--- src/rtl/cache_controller.sv ---
// Direct-mapped, write-back, write-allocate data-cache controller for the RV32I core.
// Owns the tag/valid/dirty arrays and steers the external data memory and main memory.
module cache_controller #(
  parameter int ADDR_W   = 32,
  parameter int OFFSET_W = 2,
  parameter int IDX_W    = 5,
  parameter int DATA_W   = 32
) (
  input  logic              iCLK,
  input  logic              iRST,
  input  logic              cpu_req_valid,
  input  logic              cpu_req_we,
  input  logic [ADDR_W-1:0] cpu_req_addr,
  input  logic [DATA_W-1:0] cpu_req_wdata,
  output logic              cpu_ready,
  output logic              cpu_done,
  output logic [DATA_W-1:0] cpu_rdata,
  output logic              data_we,
  output logic [IDX_W-1:0]  idx,
  output logic [DATA_W-1:0] data_block_in,
  input  logic [DATA_W-1:0] data_block_out,
  output logic              mem_req,
  output logic              mem_we,
  output logic [ADDR_W-1:0] mem_addr,
  output logic [DATA_W-1:0] mem_wdata,
  input  logic              mem_ack,
  input  logic [DATA_W-1:0] mem_rdata
);
  localparam int TAG_W = ADDR_W - IDX_W - OFFSET_W;
  localparam int LINES = 1 << IDX_W;

  typedef enum logic [1:0] {IDLE, COMPARE, WRITEBACK, ALLOCATE} state_t;

  typedef struct packed {
    logic [TAG_W-1:0]  tag;
    logic [IDX_W-1:0]  idx;
    logic              we;
    logic [DATA_W-1:0] wdata;
  } req_t;

  state_t            state_q, state_d;
  req_t              req_q, req_d;
  logic [LINES-1:0]  valid_q, valid_d, dirty_q, dirty_d;
  logic [TAG_W-1:0]  tag_q [LINES];
  logic              tag_we;
  logic              hit;
  logic              unused_offset;

  assign unused_offset = ^cpu_req_addr[OFFSET_W-1:0];
  assign idx           = req_q.idx;
  assign hit           = valid_q[req_q.idx] && (tag_q[req_q.idx] == req_q.tag);

  always_ff @(posedge iCLK or posedge iRST) begin
    if (iRST) begin
      state_q <= IDLE;
      req_q   <= '0;
      valid_q <= '0;
      dirty_q <= '0;
    end else begin
      state_q <= state_d;
      req_q   <= req_d;
      valid_q <= valid_d;
      dirty_q <= dirty_d;
    end
  end

  // Tags carry no reset; the valid bits alone say whether a tag means anything.
  always_ff @(posedge iCLK) begin
    if (tag_we) tag_q[req_q.idx] <= req_q.tag;
  end

  always_comb begin
    state_d       = state_q;
    req_d         = req_q;
    valid_d       = valid_q;
    dirty_d       = dirty_q;
    tag_we        = 1'b0;
    cpu_ready     = 1'b0;
    cpu_done      = 1'b0;
    cpu_rdata     = '0;
    data_we       = 1'b0;
    data_block_in = '0;
    mem_req       = 1'b0;
    mem_we        = 1'b0;
    mem_addr      = '0;
    mem_wdata     = '0;

    case (state_q)
      IDLE: begin
        cpu_ready = 1'b1;
        if (cpu_req_valid) begin
          req_d.tag   = cpu_req_addr[ADDR_W-1:IDX_W+OFFSET_W];
          req_d.idx   = cpu_req_addr[IDX_W+OFFSET_W-1:OFFSET_W];
          req_d.we    = cpu_req_we;
          req_d.wdata = cpu_req_wdata;
          state_d     = COMPARE;
        end
      end
      COMPARE: begin
        if (hit) begin
          cpu_done = 1'b1;
          if (req_q.we) begin
            data_we            = 1'b1;
            data_block_in      = req_q.wdata;
            dirty_d[req_q.idx] = 1'b1;
          end else begin
            cpu_rdata = data_block_out;
          end
          state_d = IDLE;
        end else if (valid_q[req_q.idx] && dirty_q[req_q.idx]) begin
          state_d = WRITEBACK;
        end else begin
          state_d = ALLOCATE;
        end
      end
      WRITEBACK: begin
        // Victim address comes from the stored tag, not the request's tag.
        mem_req   = 1'b1;
        mem_we    = 1'b1;
        mem_addr  = {tag_q[req_q.idx], req_q.idx, {OFFSET_W{1'b0}}};
        mem_wdata = data_block_out;
        if (mem_ack) state_d = ALLOCATE;
      end
      ALLOCATE: begin
        mem_req  = 1'b1;
        mem_addr = {req_q.tag, req_q.idx, {OFFSET_W{1'b0}}};
        if (mem_ack) begin
          data_we            = 1'b1;
          data_block_in      = mem_rdata;
          tag_we             = 1'b1;
          valid_d[req_q.idx] = 1'b1;
          dirty_d[req_q.idx] = 1'b0;
          state_d            = COMPARE;
        end
      end
      default: state_d = IDLE;
    endcase

    // Reset overrides everything so no strobe or array write escapes while it is held.
    if (iRST) begin
      cpu_ready = 1'b0;
      cpu_done  = 1'b0;
      data_we   = 1'b0;
      mem_req   = 1'b0;
      mem_we    = 1'b0;
      tag_we    = 1'b0;
    end
  end
endmodule

--- config.mk ---
export PLATFORM = ihp-sg13g2
export DESIGN_NAME = cache_controller
export DESIGN_NICKNAME = d
export VERILOG_FILES = /design/src/rtl/cache_controller.sv
export SDC_FILE = /design/constraint.sdc
export NUM_CORES = 1
export LEC_CHECK = 0
export ABC_AREA = 1
export BUFFER_PORTS_ARGS = -buffer_cell sg13g2_buf_2
export CORE_MARGIN = 24
export CORE_UTILIZATION = 40
export CTS_CLUSTER_SIZE = 7
export DETAILED_ROUTE_END_ITERATION = 8
export MAX_ROUTING_LAYER = Metal4
export PLACE_DENSITY = 0.57
export SETUP_SLACK_MARGIN = 0.2
export SYNTH_ARGS = -nofsm -noshare
export SYNTH_HDL_FRONTEND = slang
export SYNTH_SLANG_ARGS = --single-unit
export TNS_END_PERCENT = 5
--- constraint.sdc ---
create_clock -name iCLK -period 7.95 [get_ports iCLK]
set_input_delay 0.795 -clock iCLK [delete_from_list [all_inputs] [get_ports iCLK]]
set_output_delay 0.795 -clock iCLK [all_outputs]
set_load 0.005 [all_outputs]
---- After elaboration in Yosys (flattened, before gate mapping) ----
Memories as Yosys holds them, arrays and structs flattened.
Cells that the tools add are included.
W data, S select, Z words.
storage, ports and cells
  register bits ........................... 129
  memories ................................ 1
  logic and storage cells ................. 76
  input bits .............................. 133
  memory bits (writable) .................. 800
operators by class
  bitwise gates (word level) .............. 4
  eq/ne operators ......................... 9
  reduce and logical (&&, ||, !) cells .... 10
  muxes and demuxes ....................... 43
  $lt $le $gt $ge ......................... 2
memory list
  name   depth  width  read ports  clocked after Yosys merged registers in  write ports  RTL line  RTL
  tag_q  32     25     1           0                                        1            44        logic [TAG_W-1:0] tag_q [LINES];
operator list
  cell                  number
  $mux W32              10
  $pmux W32 S2          3
  $or A32 B32 Y32       2
  $and A32 B32 Y32      1
  $not A32 Y32          1
  $eq A25 B25 Y1        1
  $mux W1               21
  $bmux W1 S5           2
  $ne A2 B2 Y1 const B  5
  $mux W2               4
  $pmux W2 S4           1
  $lt A5 B6 Y1 const B  1
  $demux W1 S5          1
  $ge A5 B1 Y1 const B  1
  $eq A2 B2 Y1 const B  2
  $reduce_and A2 Y1     2
  $reduce_and A4 Y1     1
  $logic_and A1 B1 Y1   3
  $reduce_and A3 Y1     1
  $eq A2 B1 Y1 const B  1
  $logic_not A2 Y1      1
  $pmux W1 S2           1
  $reduce_bool A2 Y1    1
  $reduce_or A2 Y1      1

---- Logic depth before layout (Yosys ltp) ----
Gate-level depths: netlist of the first run.
  depth in word-level cells ............... 8
  mapped depth ............................ 28
  depth with buffers taken out ............ 20

---- Worst setup path after synthesis of the first run ----
OpenSTA, ideal clock, no wires.
  kind .................................... input -> output
  from .................................... input iRST
  to ...................................... output data_we
  path buffers ............................ 2
  cell stages on the path ................. 4
  data required time ...................... 7.155 ns
  setup slack ............................. 3.785 ns
  data arrival time ....................... 3.370 ns
  path through ............................ buf_1 -> inv_1 -> buf_1 -> and3_1
on the way
  longest elaborated chain between the ends .. 1
ends and longest elaborated chain
  what         RTL line  RTL
  from (decl)  10        input logic iRST,
  $mux W1      140       if (iRST) begin
  to (decl)    18        output logic data_we,
Every way passes these cells.

---- Worst setup path after layout of the first run ----
  from .................................... register req_q (netlist bit idx[1])
  to ...................................... output data_block_in[17]
on the way
  longest elaborated chain between the ends .. 5
ends and longest elaborated chain
  what                                            RTL line  RTL
  from (decl)                                     42        req_t req_q, req_d;
  from (signal assigned)                          61        req_q <= req_d;
  $mem_v2 Z32 W25 or $bmux W1 S5 (tied branches)  n/a
  $eq A25 B25 Y1 or $mux W1 (tied branches)       51        assign hit = valid_q[req_q.idx] && (tag_q[req_q.idx] == req_q.tag);
  $logic_and A1 B1 Y1 *                           51
  $mux W32 *                                      100       if (hit) begin
  $pmux W32 S2 *                                  88        case (state_q)
  to (decl)                                       20        output logic [DATA_W-1:0] data_block_in,
Mark *: on every way between the ends. The rest lies on a longest branch, timed or not. The select of a mux whose other input is x is not followed.

==> metrics.yaml, run 1 <==
floorplan:
  floorplan.initialDensity: 0.4054
  die_w_um: 511.4
  taps: 0
  io_pins: 271
  core_um2: 211900
  die_h_um: 511.4
  dieArea_um2: 261500
  floorplan.rows: 121
global_routing:
  grt_pass1_vias: 40860
  grt_usage: 0.1435
  grt_pass1_wl_um: 314200
  antenna_found_initial: 0
  grt_overflow: 0
  grt_start_max_net_pins: 17
synth:
  yosysTopAreaCell: "dfrbpq_1"
  synthTopCellsByArea: "dfrbpq_1 (53%), nand2_1 (15%), o21ai_1 (9.7%)"
  syn_area_um2: 85890
  avgSynthCellArea_um2: 15.25
  synth-seq-cells: 929
  synth_top_area_frac: 0.5299
  yosysSeqAreaShare: 0.5299
  syn_inst: 5631
  ys_types: 32
  yosysWarnings: 1
sta:
  skew_ns: 0.02630
  fin_crit_sh: 0.7009
  rsz0062_at_grt: "false"
  clock.fmax_mhz: 179.5
  holdWs_ns: 0.2797
  setup_viol: 0
  worstMarginPinSlew_ns: 0.8830
  fin_crit_ns: 5.572
  maxSlewViolCount: 0
  setup-tns-final_ns: 0
  hold_viol_final: 0
  relSlewSlack: 0.6478
  drv_fanout: 1
detailed_routing:
  drt_iter0_drc: 2113
  avgRoutedWirePerCell_um: 31.01
  wl_um: 217600
  vias: 40350
  ant_nets: 0
  drc_errors: 0
  via_per_inst: 5.751
  drtPass1Iterations: 5
power:
  power_density_nw_per_um2: 178.0
  p_leak_uw: 7.428
  vdd_drop_max_mv: 8.072
worst_hold_path:
  min_path_type: "flip-flop to flip-flop"
  hold_depth: 1
  holdPathEnd: "valid_q[23]"
  min_from: "valid_q[23]"
critical_path:
  reg2reg_from: "idx[1]"
  cp_max_fo: 8
  cp-end-kind: "output port"
  critPathKind: "flip-flop to output port"
  crit_arrival_ns: 4.78
  worstRegToRegCells: 28
  startpoint_type: "flip-flop"
  r2r_slack_ns: 3.52
  reg2reg_to: "dirty_q[16]"
  critPathRequiredTime_ns: 7.15
placed_design:
  io_buffer_count: 266
  gp_congestion: 0.6923
  dp_hpwl_um: 169100
cells_and_area:
  drive_gt1_frac: 0.08536
  num_antenna_cells: 0
  final_common_cell: "nand2_1"
  synthToLayoutAreaGrowth_pct: 17.50
  nets: 7146
  layout_common_cells: "nand2_1 (1804), dfrbpq_1 (929), o21ai_1 (921)"
  final_core_util: 0.4764
clock_network:
  clk_pin_slew_worst_paths_ns: 0.02
  cts_resized: 0
  clock_path_buffers: 4
  cts_hold_buf: 0
  cts_buffers: 182
  htreeDepth: 5
  cts_setup_buffers: 0
  cts_tree: "built"
  cts.sinks: 929
  cts.root.buffer_cell: "buf_16"
  insertion_delay_ns: 0.42
flow_run:
  maxCapViolations: 0
run_status:
  violations: "max-fanout violations"
  status: "complete, but fails checks"
==> logic make-up after synthesis <==
logic type | synth area share
DFF | 0.5299
and+or+nand+nor | 0.2553
muxes | 0.006760
AOI/OAI and AO/OA | 0.1210
buffers and inverters | 0.08693
other | 0.0001690
==> routing by layer <==
layer,track usage,vias to the layer above,routed length (um)
Metal1,-,20740,-
Metal2,0.2404,18760,108500
Metal3,0.1803,857,102400
Metal4,0.001187,0,6706
Metal5,-,-,0
==> cells in the mapped netlist <==
| cell type | count |
|---|---|
| a21oi_1 | 94 |
| nand2_2 | 53 |
| mux2_1 | 32 |
| buf_2 | 28 |
| tiehi | 1 |
| buf_16 | 35 |
| nand2_1 | 1804 |
| nor4_1 | 3 |
| inv_4 | 5 |
| nor3_2 | 1 |
| o21ai_1 | 921 |
| nor2_2 | 66 |
| and3_1 | 1 |
| nand3_1 | 168 |
| tielo | 1 |
| nand3b_1 | 3 |
| inv_1 | 179 |
| a22oi_1 | 60 |
| nand4_1 | 33 |
| dfrbpq_1 | 929 |
| nand2b_1 | 5 |
| nor2b_1 | 134 |
| nor2_1 | 510 |
| nor2b_2 | 1 |
| buf_8 | 61 |
| a21o_1 | 33 |
| buf_4 | 35 |
| inv_2 | 7 |
| nor3_1 | 59 |
| a21oi_2 | 8 |
| buf_1 | 358 |
| nand2b_2 | 3 |
==> how the worst max path moves through the flow <==
stage	from	end	depth (start not counted)
after detailed placement	idx[1]	data_block_in[17]	26
final	idx[1]	data_block_in[17]	26
after floorplan	iRST	data_we	4
after global placement	idx[1]	data_block_in[17]	26
after CTS	idx[1]	data_block_in[17]	26
after global routing	idx[1]	data_block_in[17]	26
==> layout make-up <==
| cell class | count | area, um2 |
|---|---|---|
| clock buffers | 187 | 8482 |
| clock inverters | 1 | 7.258 |
| fillers | 12680 | 110900 |
| inverters | 191 | 1080 |
| multi-input cells | 3992 | 32900 |
| flip-flops and latches | 929 | 45510 |
| tie cells | 802 | 5821 |
| repair buffers | 915 | 7125 |
==> metrics by stage <==
| stage | power, uW | cell area [um2] | setup WS (ns) | instances |
|---|---|---|---|---|
| after floorplan | 11660 | 91700 | 3.786 | 6431 |
| after global placement | 12910 | 92440 | 2.802 | 6829 |
| after CTS | 17990 | 100900 | 2.229 | 7017 |
| after detailed placement | 12970 | 92440 | 2.779 | 6829 |
| after global routing | 18740 | 100900 | 1.835 | 7017 |
| final | 17970 | 100900 | 2.378 | 7017 |
==> power by group <==
group	internal, uW	switching, uW	total (uW)
Sequential	8150	445	8600
Combinational	1250	3100	4340
Clock	3420	1600	5030
==> flip-flops by register name, summed over array words and instances (netlist names) <==
signal	count
req_q	58
dirty_q	32
valid_q	32
idx	5
state_q	2
tag_q	800
==> worst max-delay path, cell delays in order, from the launching register on <==
cell and delay [ns]:
dfrbpq_1 0.25, buf_1 0.22, buf_1 0.20, nor2_2 0.19, buf_1 0.29, buf_2 0.22, buf_1 0.26, buf_1 0.29
buf_1 0.28, nand2_1 0.10, o21ai_1 0.05, nor2_1 0.07, nor2_1 0.07, nor2_1 0.07, nand2_1 0.04, nor2_1 0.10
inv_1 0.14, nand3b_1 0.11, nor3_1 0.10, nand3_1 0.09, nor2_1 0.39, buf_1 0.24, buf_1 0.15, buf_1 0.18
nand3_1 0.10, nand2_1 0.05, buf_2 0.09
No activity file was read; power rests on OpenSTA's default activity.
==> run 2, diff against run 1 <==
--- a/config.mk
+++ b/config.mk
@@ -5,14 +5,14 @@
 export SDC_FILE = /design/constraint.sdc
 export NUM_CORES = 1
 export LEC_CHECK = 0
-export ABC_AREA = 1
+export ABC_AREA = 0
 export BUFFER_PORTS_ARGS = -buffer_cell sg13g2_buf_2
 export CORE_MARGIN = 24
 export CORE_UTILIZATION = 40
 export CTS_CLUSTER_SIZE = 7
 export DETAILED_ROUTE_END_ITERATION = 8
 export MAX_ROUTING_LAYER = Metal4
-export PLACE_DENSITY = 0.57
+export PLACE_DENSITY = 0.59
 export SETUP_SLACK_MARGIN = 0.2
 export SYNTH_ARGS = -nofsm -noshare
 export SYNTH_HDL_FRONTEND = slang
==> constraint.sdc (replaced) <==
create_clock -name iCLK -period 4.75 [get_ports iCLK]
set_input_delay 0.475 -clock iCLK [delete_from_list [all_inputs] [get_ports iCLK]]
set_output_delay 0.475 -clock iCLK [all_outputs]
set_load 0.005 [all_outputs]
==> metrics.yaml, run 2 <==
run_status:
  status: "complete, but fails checks"
  violations: "max-fanout violations"
critical_path:
  startpoint_type: "flip-flop"
  crit_top_cell: "buf_2"
  reg2reg_to: "dirty_q[10]"
  critPathSlowestCell: "dfrbpq_2"
  slowest_delay_ns: 0.31
  worstRegToRegCells: 17
  cp-end-kind: "output port"
  critPathKind: "flip-flop to output port"
  cp_top_family: "buffers and inverters"
  critPathBufInv: 8
  reg2reg_from: "idx[1]"
  crit_arrival_ns: 3.78
  cp_max_fo: 8
  r2r_slack_ns: 1.17
  crit_chain: "buf_2 > buf_2 > buf_1 > buf_2 > mux2_1 > nand3_1 > nand4_1 > nor4_1 > xnor2_1 > buf_4 > nor4_1 > and4_1 > nand4_1 > buf_2 > buf_1 > o21ai_1 > buf_2"
  critPathRequiredTime_ns: 4.28
worst_hold_path:
  min_path_type: "input port to flip-flop"
  hold_depth: 2
  min_from: "cpu_req_addr[13]"
  holdPathEnd: "req_q[44]"
power:
  p_leak_uw: 7.352
  vdd_drop_max_mv: 7.695
  power_density_nw_per_um2: 255.4
sta:
  setup_viol: 0
  setup-tns-final_ns: 0
  relSlewSlack: 0.3833
  maxSlewViolCount: 0
  skew_ns: 0.01699
  clock.fmax_mhz: 234.8
  worstMarginPinSlew_ns: 1.546
  rsz0062_at_grt: "false"
  fin_crit_sh: 0.8968
  drv_fanout: 1
  fin_crit_ns: 4.260
  hold_viol_final: 0
synth:
  yosysSeqAreaShare: 0.5419
  avgSynthCellArea_um2: 22.11
  synth-seq-cells: 929
  syn_area_um2: 83990
  syn_inst: 3799
  yosysMostFrequentCell: "mux2_1"
  synthTopCellsByArea: "dfrbpq_1 (54%), mux2_1 (27%), nand3_1 (3.9%)"
  synth_top_area_frac: 0.5419
  ys_types: 34
  ys.flop_type: "dfrbpq_1"
  ys_top_cells_by_count: "mux2_1 (1229), dfrbpq_1 (929), nand3_1 (364)"
  yosysWarnings: 1
  yosysTopAreaCell: "dfrbpq_1"
cells_and_area:
  nets: 5352
  fin_cells: 5223
  post-route-cell-area_um2: 100800
  regMostFlops: "tag_q"
  final_common_cell: "mux2_1"
  largest_registers: "tag_q (800), req_q (58)"
  drive_gt1_frac: 0.1099
  final_core_util: 0.4851
  fill_cells: 11480
  layout_common_cells: "mux2_1 (1229), dfrbpq_1 (928), tiehi (800)"
  num_antenna_cells: 0
  synthToLayoutAreaGrowth_pct: 19.97
  largest_register_ffs: 800
clock_network:
  insertion_delay_ns: 0.42
  clock_path_buffers: 4
  cts_hold_buf: 0
  cts_buffers: 182
  clk_pin_slew_worst_paths_ns: 0.02
  cts_tree: "built"
  htreeDepth: 5
  cts.sinks: 929
  cts.root.buffer_cell: "buf_16"
flow_run:
  maxCapViolations: 0
floorplan:
  die_h_um: 506.2
  taps: 0
  die_w_um: 506.2
  core_um2: 207700
  io_pins: 271
  dieArea_um2: 256300
  floorplan.rows: 120
  floorplan.initialDensity: 0.4044
global_routing:
  grt_pass1_vias: 34030
  grt_start_max_net_pins: 17
  grt_usage: 0.1401
  antenna_found_initial: 1
  grt_pass1_wl_um: 290900
  grt_overflow: 0
placed_design:
  io_buffer_count: 266
  dp_hpwl_um: 155100
  placed_cell_area_um2: 92040
  gp_congestion: 0.6000
  dpl.cell_count: 5025
detailed_routing:
  drt_iter0_drc: 1730
  vias: 32300
  via_per_inst: 6.184
  drtPass1Iterations: 5
  avgRoutedWirePerCell_um: 39.73
  drc_errors: 0
  ant_nets: 0
  wl_um: 207500
-- run 2: changes by cell type after synthesis, sizes merged, moves of 84 or more --
cell	change
buf	-84
inv	-96
a21oi	-92
nor2	-558
nand3	+196
nor2b	-124
mux2	+1197
nand2	-1674
o21ai	-772
-- run 2: worst register-to-register path, stage delays in order (launching register included) --
cell and delay (ns):
dfrbpq_2 0.31, buf_2 0.21, buf_2 0.18, buf_1 0.25
buf_2 0.23, mux2_1 0.21, nand3_1 0.05, nand4_1 0.13
nor4_1 0.31, xnor2_1 0.16, buf_4 0.12, buf_1 0.07
nor4_1 0.16, and4_1 0.32, buf_1 0.24, nand4_1 0.12
buf_1 0.23, o21ai_1 0.15
-- run 2: how the worst max path moves through the flow --
stage / start / end / slack (ns) / cells after the start
floorplan: iRST / tag_q[12][10] / 0.97 / 7
global placement: idx[1] / cpu_rdata[26] / 0.62 / 17
detailed placement: idx[3] / data_block_in[4] / 0.61 / 16
CTS: idx[1] / cpu_rdata[25] / 0.23 / 17
global route: idx[1] / data_block_in[15] / 0.12 / 17
finish: idx[1] / data_block_in[4] / 0.49 / 17
-- run 2: layout make-up --
type	count	area, um2	area share
tie	802	5821	0.05777
multi-input combinational	2340	33360	0.3311
clock inverter	1	7.258	0.00007203
timing repair buffer	869	7058	0.07005
inverter	95	517.1	0.005132
clock buffer	187	8482	0.08419
sequential	929	45510	0.4517
-- run 2: logic make-up after synthesis --
family | after synthesis | share of synthesized area
compound gates | 195 | 0.02222
xor+xnor | 23 | 0.003975
buf+inv | 528 | 0.06198
flops | 929 | 0.5419
mux | 1245 | 0.2728
other cells | 2 | 0.0001728
simple gates | 877 | 0.09702
-- run 2: what timing repair did --
item                                    4_1_cts  5_1_grt
setup buffers                                 0       10
resized for setup                             3       13
pin swaps                                     0        8
cloned                                        0        0
endpoints found under the setup margin       60       64
-- run 2: per-stage QoR --
stage / setup WS [ns] / total power, uW / hold WS [ns]
floorplan: 0.9709 / 15810 / 0.2592
global placement: 0.6202 / 17280 / 0.2699
detailed placement: 0.6113 / 17310 / 0.2743
CTS: 0.2265 / 25670 / 0.1366
global route: 0.1210 / 26540 / 0.1347
finish: 0.4904 / 25740 / 0.2544
-- run 2: layer usage --
metal   share of wire  vias to the layer above  global-route usage  wire [um]
Metal5              0                        -                   -          0
Metal4          0.030                        0            0.003999       6327
Metal3           0.45                      671              0.1692      94420
Metal2           0.51                    15350              0.2400     106800
Metal1              -                    16280                   -          -
-- run 2: power by group --
part	total (uW)	internal, uW	switching [uW]
sequential	12400	12000	436
combinational	4890	2070	2830
clock	8410	5720	2680
==> run 3, diff against run 2 <==
--- a/config.mk
+++ b/config.mk
@@ -12,7 +12,7 @@
 export CTS_CLUSTER_SIZE = 7
 export DETAILED_ROUTE_END_ITERATION = 8
 export MAX_ROUTING_LAYER = Metal4
-export PLACE_DENSITY = 0.59
+export PLACE_DENSITY = 0.56
 export SETUP_SLACK_MARGIN = 0.2
 export SYNTH_ARGS = -nofsm -noshare
 export SYNTH_HDL_FRONTEND = slang
==> metrics.yaml, run 3 (synthesis results as in run 2) <==
global_routing:
  grt_start_max_net_pins: 17
  grt_pass1_wl_um: 297800
  grt_pass1_vias: 34480
  grt_overflow: 0
  antenna_found_initial: 1
  grt_usage: 0.1439
critical_path:
  critPathRequiredTime_ns: 4.28
  cp-end-kind: "output port"
  critPathKind: "flip-flop to output port"
  worstRegToRegCells: 8
  crit_arrival_ns: 3.71
  cp_max_fo: 8
  startpoint_type: "flip-flop"
placed_design:
  dp_hpwl_um: 158300
  dpl.cell_count: 5029
  gp_congestion: 0.6448
  io_buffer_count: 266
  dp_slack_ns: 0.4212
clock_network:
  cts.root.buffer_cell: "buf_16"
  cts_buffers: 182
  clock_path_buffers: 4
  htreeDepth: 5
  cts.sinks: 929
  cts_hold_buf: 0
  clk_pin_slew_worst_paths_ns: 0.02
  cts_tree: "built"
  insertion_delay_ns: 0.41
cells_and_area:
  largest_register_ffs: 800
  fin_cells: 5220
  regMostFlops: "tag_q"
  synthToLayoutAreaGrowth_pct: 20.05
  layout_common_cells: "mux2_1 (1229), dfrbpq_1 (928), tiehi (800)"
  nets: 5349
  fill_cells: 11450
  drive_gt1_frac: 0.1130
  final_common_cell: "mux2_1"
  num_antenna_cells: 0
  largest_registers: "tag_q (800), req_q (58)"
run_status:
  status: "complete, but fails checks"
  violations: "max-fanout violations"
floorplan:
  io_pins: 271
  die_h_um: 506.2
  core_um2: 207700
  die_w_um: 506.2
  taps: 0
  dieArea_um2: 256300
  floorplan.initialDensity: 0.4044
  floorplan.rows: 120
detailed_routing:
  vias: 32280
  via_per_inst: 6.184
  avgRoutedWirePerCell_um: 40.62
  drt_iter0_drc: 1826
  wl_um: 212100
  drc_errors: 0
  ant_nets: 0
  drtPass1Iterations: 6
sta:
  holdWs_ns: 0.2583
  rsz0062_at_grt: "false"
  fin_crit_sh: 0.8805
  setup-tns-final_ns: 0
  worstMarginPinSlew_ns: 1.603
  setup_viol: 0
  layout_setup_ws_ns: 0.5675
  fin_crit_ns: 4.183
  relSlewSlack: 0.3608
  hold_viol_final: 0
  maxSlewViolCount: 0
  skew_ns: 0.01745
  drv_fanout: 1
  clock.fmax_mhz: 239.1
power:
  power_density_nw_per_um2: 255.6
  p_leak_uw: 7.362
  vdd_drop_max_mv: 5.073
worst_hold_path:
  hold_depth: 2
  min_path_type: "input port to flip-flop"
flow_run:
  maxCapViolations: 0
## run 3: worst paths after layout
check,start,end,slack (ns)
hold reg to reg,valid_q[6],valid_q[6],0.28
setup reg to reg,idx[0],tag_q[13][14],1.06
setup / recovery,idx[1],data_block_in[19],0.57
max in group asynchronous,iRST,req_q[11],2.55
hold / removal,cpu_req_addr[20],req_q[51],0.26
min in group asynchronous,iRST,dirty_q[28],0.61
## run 3: what timing repair did
item,4_1_cts,5_1_grt
gates resized for setup,4,6
pin swaps,0,3
endpoints found under the setup margin,66,64
setup buffers,0,3
hold endpoints to repair,0,0
## run 3: where the power goes
| part | internal, uW | switching, uW | total, uW |
|---|---|---|---|
| logic | 2070 | 2890 | 4950 |
| registers | 12000 | 421 | 12400 |
| clock network | 5720 | 2670 | 8400 |
## run 3: per-stage QoR
stage               area, um2  total power [uW]    util
floorplan               89790             15810       -
global placement        92240             17390  0.4441
detailed placement      92240             17410  0.4441
CTS                    100800             25780  0.4851
global route           100800             26610  0.4854
finish                 100800             25780  0.4854
## run 3: layout make-up
class	count	area, um2	share of cell area
clock buffers	187	8482	0.08412
clock inverters	1	7.258	0.00007198
inverters	95	517.1	0.005128
multi-input cells	2340	33320	0.3304
flip-flops and latches	929	45510	0.4514
tie cells	802	5821	0.05773
repair buffers	866	7174	0.07115
## run 3: worst max-delay path, stage by stage, from the launching register on
cell	delay (ns)
dfrbpq_2	0.31
buf_4	0.23
buf_2	0.18
buf_1	0.26
mux2_1	0.23
nand3_1	0.05
nand4_1	0.14
nor4_1	0.35
xnor2_1	0.33
nor4_1	0.25
and4_1	0.21
nand4_1	0.12
buf_2	0.21
buf_1	0.16
o21ai_1	0.12
buf_2	0.11
## run 3: metal layers
metal,GRT usage,routed length [um]
Metal2,0.2424,107100
Metal3,0.1767,98420
Metal4,0.004737,6510
Metal5,-,0
